==> src/rtl/serial_adder_unit_if.sv <==
// Operand/result bundle for serial_adder_unit: request side (start, A, B, sub)
// and the busy/done handshake with result and ALU flags.
interface serial_adder_unit_if #(
  parameter int WIDTH = 64
);
  logic             start;
  logic [WIDTH-1:0] A;
  logic [WIDTH-1:0] B;
  logic             sub;
  logic             busy;
  logic             done;
  logic [WIDTH-1:0] result;
  logic             negative;
  logic             zero;
  logic             overflow;
  logic             carry_out;

  modport master (
    output start, A, B, sub,
    input  busy, done, result, negative, zero, overflow, carry_out
  );

  modport slave (
    input  start, A, B, sub,
    output busy, done, result, negative, zero, overflow, carry_out
  );
endinterface

==> src/rtl/serial_adder_unit.sv <==
// Bit-serial adder: one full-adder cell plus carry flop, LSB first, WIDTH cycles.
// Subtraction is built only when SERIAL_ADDER_SUB_EN is defined.
//
// state | meaning
// IDLE  | waiting for start; result/flags hold the last value
// RUN   | one operand bit pair per cycle through the full-adder cell
// DONE  | one-cycle done pulse; a new start here goes straight back to RUN
module serial_adder_unit #(
  parameter int WIDTH = 64
) (
  input logic                clk,
  input logic                reset,
  serial_adder_unit_if.slave bus
);

  localparam int CW = (WIDTH > 2) ? $clog2(WIDTH) : 1;
  localparam logic [CW-1:0] CNT_LAST = CW'(WIDTH - 1);
  localparam logic [CW-1:0] CNT_MSB_CIN = CW'(WIDTH - 2);

  typedef enum logic [1:0] {
    IDLE = 2'd0,
    RUN  = 2'd1,
    DONE = 2'd2
  } state_t;

  state_t state_q;
  state_t state_d;

  logic [WIDTH-1:0] sa;
  logic [WIDTH-1:0] sb;
  logic [WIDTH-1:0] acc;
  logic [CW-1:0]    cnt;
  logic             c;
  logic             cin_msb;

  logic [WIDTH-1:0] result_q;
  logic             negative_q;
  logic             zero_q;
  logic             overflow_q;
  logic             carry_out_q;

  logic             accept;
  logic             busy_c;
  logic             done_c;
  logic             last_bit;
  logic             fa_sum;
  logic             fa_cout;
  logic [WIDTH-1:0] acc_next;

  // full-adder cell fed by the low operand bits and the carry flop
  always_comb begin
    fa_sum   = sa[0] ^ sb[0] ^ c;
    fa_cout  = (sa[0] & sb[0]) | (c & (sa[0] ^ sb[0]));
    acc_next = {fa_sum, acc[WIDTH-1:1]};
  end

  always_ff @(posedge clk) begin
    if (reset) begin
      state_q <= IDLE;
    end else begin
      state_q <= state_d;
    end
  end

  always_comb begin
    state_d  = state_q;
    accept   = 1'b0;
    busy_c   = 1'b0;
    done_c   = 1'b0;
    last_bit = 1'b0;
    case (state_q)
      IDLE: begin
        if (bus.start) begin
          accept  = 1'b1;
          state_d = RUN;
        end
      end
      RUN: begin
        busy_c = 1'b1;
        if (cnt == CNT_LAST) begin
          last_bit = 1'b1;
          state_d  = DONE;
        end
      end
      DONE: begin
        done_c = 1'b1;
        if (bus.start) begin
          accept  = 1'b1;
          state_d = RUN;
        end else begin
          state_d = IDLE;
        end
      end
      default: begin
        state_d = IDLE;
      end
    endcase
  end

  always_ff @(posedge clk) begin
    if (reset) begin
      sa          <= '0;
      sb          <= '0;
      acc         <= '0;
      cnt         <= '0;
      c           <= 1'b0;
      cin_msb     <= 1'b0;
      result_q    <= '0;
      negative_q  <= 1'b0;
      zero_q      <= 1'b0;
      overflow_q  <= 1'b0;
      carry_out_q <= 1'b0;
    end else if (accept) begin
      sa  <= bus.A;
      acc <= '0;
      cnt <= '0;
`ifdef SERIAL_ADDER_SUB_EN
      sb  <= bus.sub ? ~bus.B : bus.B;
      c   <= bus.sub;
`else
      sb  <= bus.B;
      c   <= 1'b0;
`endif
    end else if (state_q == RUN) begin
      sa  <= sa >> 1;
      sb  <= sb >> 1;
      acc <= acc_next;
      c   <= fa_cout;
      cnt <= cnt + 1'b1;
      if (cnt == CNT_MSB_CIN) begin
        cin_msb <= fa_cout;
      end
      // visible outputs move only here, so they stay stable through RUN
      if (last_bit) begin
        result_q    <= acc_next;
        negative_q  <= fa_sum;
        zero_q      <= (acc_next == '0);
        carry_out_q <= fa_cout;
        overflow_q  <= cin_msb ^ fa_cout;
      end
    end
  end

  assign bus.busy      = busy_c;
  assign bus.done      = done_c;
  assign bus.result    = result_q;
  assign bus.negative  = negative_q;
  assign bus.zero      = zero_q;
  assign bus.overflow  = overflow_q;
  assign bus.carry_out = carry_out_q;

endmodule

==> src/flat_wrapper.sv <==
// flat-port wrapper written by rule: the top's interface ports become plain ports
module serial_adder_unit_flat 
#(
  parameter int WIDTH = 64
)
  (clk, reset, bus_start, bus_A, bus_B, bus_sub, bus_busy, bus_done, bus_result, bus_negative, bus_zero, bus_overflow, bus_carry_out);
  serial_adder_unit_if #(.WIDTH(WIDTH)) bus_i ();
  input logic clk;
  input logic reset;
  input wire logic [$bits(bus_i.start)-1:0] bus_start;
  input wire logic [$bits(bus_i.A)-1:0] bus_A;
  input wire logic [$bits(bus_i.B)-1:0] bus_B;
  input wire logic [$bits(bus_i.sub)-1:0] bus_sub;
  output wire logic [$bits(bus_i.busy)-1:0] bus_busy;
  output wire logic [$bits(bus_i.done)-1:0] bus_done;
  output wire logic [$bits(bus_i.result)-1:0] bus_result;
  output wire logic [$bits(bus_i.negative)-1:0] bus_negative;
  output wire logic [$bits(bus_i.zero)-1:0] bus_zero;
  output wire logic [$bits(bus_i.overflow)-1:0] bus_overflow;
  output wire logic [$bits(bus_i.carry_out)-1:0] bus_carry_out;
  assign bus_i.start = bus_start;
  assign bus_i.A = bus_A;
  assign bus_i.B = bus_B;
  assign bus_i.sub = bus_sub;
  assign bus_busy = bus_i.busy;
  assign bus_done = bus_i.done;
  assign bus_result = bus_i.result;
  assign bus_negative = bus_i.negative;
  assign bus_zero = bus_i.zero;
  assign bus_overflow = bus_i.overflow;
  assign bus_carry_out = bus_i.carry_out;
  serial_adder_unit #(.WIDTH(WIDTH)) u_core (.clk(clk), .reset(reset), .bus(bus_i));
endmodule
==> config.mk <==
export PLATFORM = ihp-sg13g2
export DESIGN_NAME = serial_adder_unit_flat
export DESIGN_NICKNAME = d
export VERILOG_FILES = /design/src/rtl/serial_adder_unit_if.sv /design/src/rtl/serial_adder_unit.sv /design/src/flat_wrapper.sv
export SDC_FILE = /design/constraint.sdc
export NUM_CORES = 1
export LEC_CHECK = 0
export ABC_AREA = 1
export BUFFER_PORTS_ARGS = -buffer_cell sg13g2_buf_4
export CAP_MARGIN = 20
export CORE_ASPECT_RATIO = 1.25
export CORE_MARGIN = 24
export CORE_UTILIZATION = 42
export DETAILED_ROUTE_END_ITERATION = 10
export HOLD_SLACK_MARGIN = 0.03
export PLACE_DENSITY = 0.71
export SETUP_SLACK_MARGIN = 0.05
export SLEW_MARGIN = 0
export SYNTH_ARGS = -nofsm -noshare
export SYNTH_HDL_FRONTEND = slang
export SYNTH_SLANG_ARGS = --single-unit
==> constraint.sdc <==
create_clock -name clk -period 2.5 [get_ports clk]
set_clock_uncertainty 0.2 [all_clocks]
set_input_delay 0.5 -clock clk [delete_from_list [all_inputs] [get_ports clk]]
set_output_delay 0.5 -clock clk [all_outputs]
set_load 0.01 [all_outputs]
==> flow_summary.ini, run 1 <==
[detailed_routing]
post-route-drc-count = 0
detail-route-antenna-nets = 0
first_iter_violations = 531
detail_route.wl_per_cell_um = 24.13
total_vias_in_the_final_route = 10310
dr.pass1.iters = 5
via_per_inst = 5.483
drt_wl_total_um = 45370

[setup_path]
slowest_delay_ns = 0.21
path_buf_inv = 6
critical_path_required_time_ns = 2.48
worst_setup_path_start_kind = register
critical_path.slowest_cell = dfrbpq_1
setup.worst_path.end_class = register
timing_worst_setup_path_type = reg2reg
critical_path_peak_fanout = 8
timing.critical_path.max_delay_family = buffers and inverters
path_cells = inv_2 > nor2_2 > buf_1 > buf_1 > buf_1 > buf_1 > buf_1 > a21o_1 > o21ai_1 > a21oi_1
arrival_ns = 1.86
worst_path_most_repeated_cell = buf_1

[synthesis]
netlist-cell-type-count = 24
netlist_area_um2 = 22320
synth.top_cells.by_area = dfrbpq_1 (59%), o21ai_1 (10%), a21oi_1 (8.0%)
synth-seq-area-share_pct = 58.83
post-synth-top-area-cell = dfrbpq_1
post_synth.cell_area_avg_um2 = 17.13
synth_cells = 1303
synth.ff_latch_count = 268
post-synth-top-area-fraction_pct = 58.83
yosys_warning_total = 1

[timing]
max-slew-margin-rel_pct = 81.50
final_hold_viol_count = 0
layout_worst_path_cycle_share_pct = 75.30
fanout_violations = 0
grt_setup_unrepaired = false
clock.fmax_ghz = 0.5312
setup_violations = 0
worst_slew_pin_slew_ns = 0.4639
report.final.slew_viol_count = 0
clock_period_minus_worst_slack_ns = 1.882
final.hold.worst_slack_ns = 0.08436
timing.setup.tns_ns = 0

[place]
gpl.final_weighted_congestion = 0.5322
hpwlAfterDp_um = 36030
placed_area_um2 = 27470
buffer_ports.inserted = 200
dp_cells = 1830

[clock_network]
postCtsHoldBufs = 0
cts_inserted_buffers = 43
postCtsResizedCells = 0
clock_tree.root_cell = buf_8
htree_num_levels = 3
clock_tree_from_tritoncts = built
postCtsSetupBuffers = 0
clock_path_buffers = 3
worst_skew_late_latency_ns = 0.31
path_clk_slew_ns = 0.03
numClockSinks = 268

[power_and_ir_drop]
netSwitchingFraction_pct = 17.78
switchingPower_uw = 1985
p_int_uw = 9176
power.density_cell_area_nw_per_um2 = 378.3
p_leak_uw = 1.604
sequentialPowerShare_pct = 56.6
combinational_fraction_of_design_power_pct = 8.7
share_clk_of_total_power_pct = 34.6
vdd_ir_drop_max_v = 0.005903

[floorplanning]
horizontal_die_dimension_um = 254.2
top_level_ports = 202
fp.dieArea_um2 = 77700
num_rows = 67
start_util_pct = 42.79
taps = 0
die_h_um = 305.7
core_um2 = 52150

[status]
run_status = completed

[final_layout]
final_core_util_pct = 56.58
post_route_cells_drive_above_1_share_pct = 14.36
layout.nets = 2007
instances_no_fill = 1880
nFillCells = 2813
stdcell_area_um2 = 29510
area_growth_syn_to_layout_pct = 32.24
multi_input_area_um2 = 7595
layout.area.seq_um2 = 13130
antennaDiodeCount = 0

[global_routing]
grt_pass1_wl_um = 70920
grt_max_degree = 9
grt_antenna_before_repair = 0
groute.usage.overall_pct = 7.624
grt.overflow.total = 0
vias_in_the_first_global_route = 10780

[flow_run]
timing.max_cap.violations = 0

[hold_path]
hold_path.class = reg2reg
==> worst min-delay path, stage by stage, from the launching register on <==
cell and delay [ns]:
dfrbpq_1 0.17, inv_1 0.03, a21oi_1 0.05
==> final timing paths <==
path / from / end / slack [ns] / cells past startpoint
min reg2reg: u_core.bus.result[9]$_SDFFE_PP0P_ / u_core.bus.result[9]$_SDFFE_PP0P_ / 0.08 / 2
max reg2reg: u_core.state_q[0]$_SDFFE_PP0P_ / u_core.sb[10]$_SDFFE_PP0P_ / 0.62 / 10
max: u_core.state_q[0]$_SDFFE_PP0P_ / u_core.sb[10]$_SDFFE_PP0P_ / 0.62 / 10
min: u_core.bus.result[9]$_SDFFE_PP0P_ / u_core.bus.result[9]$_SDFFE_PP0P_ / 0.08 / 2
==> cells in the final DEF (no fill, tap or decap), types with 9 or more instances in the layout <==
master	count
a21o_1	58
a21oi_1	196
a221oi_1	63
buf_1	163
buf_16	40
buf_4	205
buf_8	10
dfrbpq_1	268
inv_1	98
nand2_1	96
nor2_1	122
nor3_1	9
o21ai_1	257
tiehi	268
==> synthesized netlist by cell type <==
library cell,n
dfrbpq_1,268
o21ai_1,257
a21oi_1,196
nor2_1,122
inv_1,98
nand2_1,96
a221oi_1,63
a21o_1,58
buf_2,54
buf_1,49
buf_4,9
nor3_1,9
a22oi_1,4
inv_2,4
nand3_1,4
nor2_2,3
inv_4,2
and2_1,1
buf_8,1
nand2b_1,1
nor2b_1,1
nor3_2,1
tiehi,1
xor2_1,1
==> power groups by stage <==
stage | Combinational [uW] | Sequential [uW] | Clock [uW]
final | 975 | 6320 | 3870
after global routing | 1100 | 6340 | 4070
after global placement | 941 | 6360 | 0
after CTS | 970 | 6320 | 3920
after detailed placement | 964 | 6370 | 0
after floorplan | 638 | 6330 | 0
==> final cells by class <==
cell class,instances,area share [%]
flip-flops and latches,268,44.49
tie cells,268,6.591
inverters,104,1.980
repair buffers,373,14.30
multi-input cells,817,25.74
clock buffers,49,6.868
clock inverters,1,0.03689
==> flip-flops by register name, summed over array words and instances, names as in the netlist <==
name / count
u_core.state_q: 2
u_core.acc: 63
u_core.sa: 64
u_core.bus.negative: 1
u_core.bus.carry_out: 1
u_core.bus.result: 63
u_core.cin_msb: 1
u_core.bus.zero: 1
u_core.sb: 64
u_core.bus.overflow: 1
u_core.cnt: 6
u_core.c: 1
==> cell families after synthesis <==
family	count (synthesis)	synth area share, %
AO/OA/AOI/OAI	578	26.01
other	1	0.03252
XOR/XNOR	1	0.06505
buffers and inverters	217	7.098
flip-flops	268	58.83
AND/OR/NAND/NOR	238	7.960
==> through the flow <==
| step | power [uW] | setup slack, ns |
|---|---|---|
| after CTS | 11210 | 0.6233 |
| after global placement | 7302 | 0.3940 |
| after detailed placement | 7333 | 0.3870 |
| final | 11160 | 0.6175 |
| after global routing | 11510 | 0.4739 |
| after floorplan | 6971 | 1.075 |
==> routing by layer <==
| layer | up-vias | routed length [um] | GRT usage, % |
|---|---|---|---|
| Metal5 | - | 6 | 0 |
| Metal4 | 2 | 831 | 0 |
| Metal3 | 148 | 20300 | 12.20 |
| Metal2 | 4554 | 24230 | 18.99 |
| Metal1 | 5604 | - | - |
Note: power is estimated with default switching activity, not from simulation.
==> run 2: changes to the inputs <==
Settings changed: PLACE_DENSITY 0.71 to 0.74.
Clock period 2.5 ns to 1.5 ns, I/O delays scaled along.
==> flow_summary.ini, run 2 (synthesis gave the netlist of run 1 again) <==
[place]
hpwlAfterDp_um = 37270
place_worst_setup_slack_ns = -0.07229
buffer_ports.inserted = 200
gpl.final_weighted_congestion = 0.5458

[detailed_routing]
route.metal3.wl_um = 20830
total_vias_in_the_final_route = 11240
detail-route-antenna-nets = 0
dr_wl_metal4_um = 2077
first_iter_violations = 765
wl_metal2_um = 28130
post-route-drc-count = 0
dr.pass1.iters = 5
detail_route.wl_per_cell_um = 25.35
via_per_inst = 5.584
drt_wl_total_um = 51040

[clock_network]
cts_inserted_buffers = 43
clock_tree_from_tritoncts = built
htree_num_levels = 3
clock_path_buffers = 3
path_clk_slew_ns = 0.03
clock_tree.root_cell = buf_8
numClockSinks = 268
worst_skew_late_latency_ns = 0.30

[setup_path]
arrival_ns = 1.36
worst_setup_path_start_kind = register
timing_worst_setup_path_type = reg2reg
setup.worst_path.end_class = register
setup.reg_to_reg.worst_slack_ns = 0.10
critical_path_peak_fanout = 8
critical_path_required_time_ns = 1.46

[floorplanning]
fp.dieArea_um2 = 77700
die_h_um = 305.7
taps = 0
num_rows = 67
core_um2 = 52150
start_util_pct = 42.79
horizontal_die_dimension_um = 254.2
top_level_ports = 202

[timing]
final.hold.worst_slack_ns = 0.04848
fanout_violations = 0
grt_setup_unrepaired = true
report.final.slew_viol_count = 0
final_hold_viol_count = 0
clock.fmax_ghz = 0.7156
layout_setup_ws_ns = 0.1025
max-slew-margin-rel_pct = 93.02
clock_period_minus_worst_slack_ns = 1.397
layout_worst_path_cycle_share_pct = 93.16
worst_slew_pin_slew_ns = 0.1750
setup_violations = 0

[final_layout]
mostFrequentLayoutCell = tiehi
antennaDiodeCount = 0
layout_top_registers = u_core.sa: 64 flops, u_core.sb: 64 flops
nFillCells = 2493
commonest_cells_after_routing_fill_and_taps_aside = tiehi (268), dfrbpq_1 (266), o21ai_1 (257)
multi_input_area_um2 = 7622
layout.area.seq_um2 = 13130
layout.nets = 2140
area_growth_syn_to_layout_pct = 44.28
final_core_util_pct = 61.74
post_route_cells_drive_above_1_share_pct = 19.37

[power_and_ir_drop]
p_int_uw = 15650
switchingPower_uw = 3445
share_clk_of_total_power_pct = 33.8
p_leak_uw = 1.528
power.density_cell_area_nw_per_um2 = 593.2
netSwitchingFraction_pct = 18.04
vdd_ir_drop_max_v = 0.01364
sequentialPowerShare_pct = 55.2
combinational_fraction_of_design_power_pct = 11.0

[global_routing]
groute.usage.overall_pct = 8.464
vias_in_the_first_global_route = 11570
grt.overflow.total = 0
grt_antenna_before_repair = 0
grt_pass1_wl_um = 78360
grt_max_degree = 9

[status]
run_status = completed

[hold_path]
hold_path.class = in2reg

[flow_run]
timing.max_cap.violations = 0
## run 2: power groups by stage
| stage | sequential (uW) | combinational (uW) | clock [uW] |
|---|---|---|---|
| floorplan | 10600 | 1060 | 0 |
| global placement | 10600 | 1740 | 0 |
| detailed placement | 10600 | 1790 | 0 |
| CTS | 10500 | 1990 | 6520 |
| global route | 10600 | 2320 | 6770 |
| finish | 10500 | 2100 | 6450 |
## run 2: layer usage
layer / global-route usage [%] / part of all wire (%)
Metal2: 22.28 / 55
Metal3: 12.30 / 41
Metal4: 0.3783 / 4.1
Metal5: 0 / 0.0039
## run 2: what timing repair did
item                       CTS  global route
resized for setup            6            48
hold buffers               102             3
setup buffers                5             1
setup endpoints to repair    3           178
hold endpoints to repair   102             3
pin swaps                    1             6
## run 2: area by class of cell
cell class | instances | area share (%)
clock buffer | 49 | 6.295
clock inverter | 1 | 0.03381
timing repair buffer | 506 | 21.35
multi-input combinational | 817 | 23.67
tie | 268 | 6.041
sequential | 268 | 40.79
inverter | 104 | 1.820
## run 2: worst paths after layout
path                                startpoint                                end  cells past startpoint
max             u_core.state_q[0]$_SDFFE_PP0P_          u_core.sb[8]$_SDFFE_PP0P_                      9
min                                   bus_A[9]          u_core.sa[9]$_SDFFE_PP0P_                      3
max reg2reg     u_core.state_q[0]$_SDFFE_PP0P_          u_core.sb[8]$_SDFFE_PP0P_                      9
min reg2reg  u_core.bus.result[5]$_SDFFE_PP0P_  u_core.bus.result[5]$_SDFFE_PP0P_                      2
## run 2: worst max-delay path, stage by stage, from the launching register on
cell and delay (ns):
dfrbpq_2 0.19, inv_2 0.04, nor2_2 0.09, buf_2 0.11
buf_4 0.11, buf_8 0.09, buf_2 0.11, a21o_1 0.14
o21ai_1 0.07, a21oi_1 0.10
## run 2: stage by stage
| step | TNS (ns) | cell area (um2) | instances | power, uW |
|---|---|---|---|---|
| 2_1_floorplan | 0 | 24250 | 1570 | 11620 |
| 3_3_place_gp | -0.1760 | 28180 | 1851 | 12340 |
| 3_5_place_dp | -1.552 | 28190 | 1852 | 12400 |
| 4_1_cts | 0 | 31960 | 2009 | 19060 |
| 5_1_grt | 0 | 32200 | 2013 | 19670 |
| 6_report | 0 | 32200 | 2013 | 19100 |
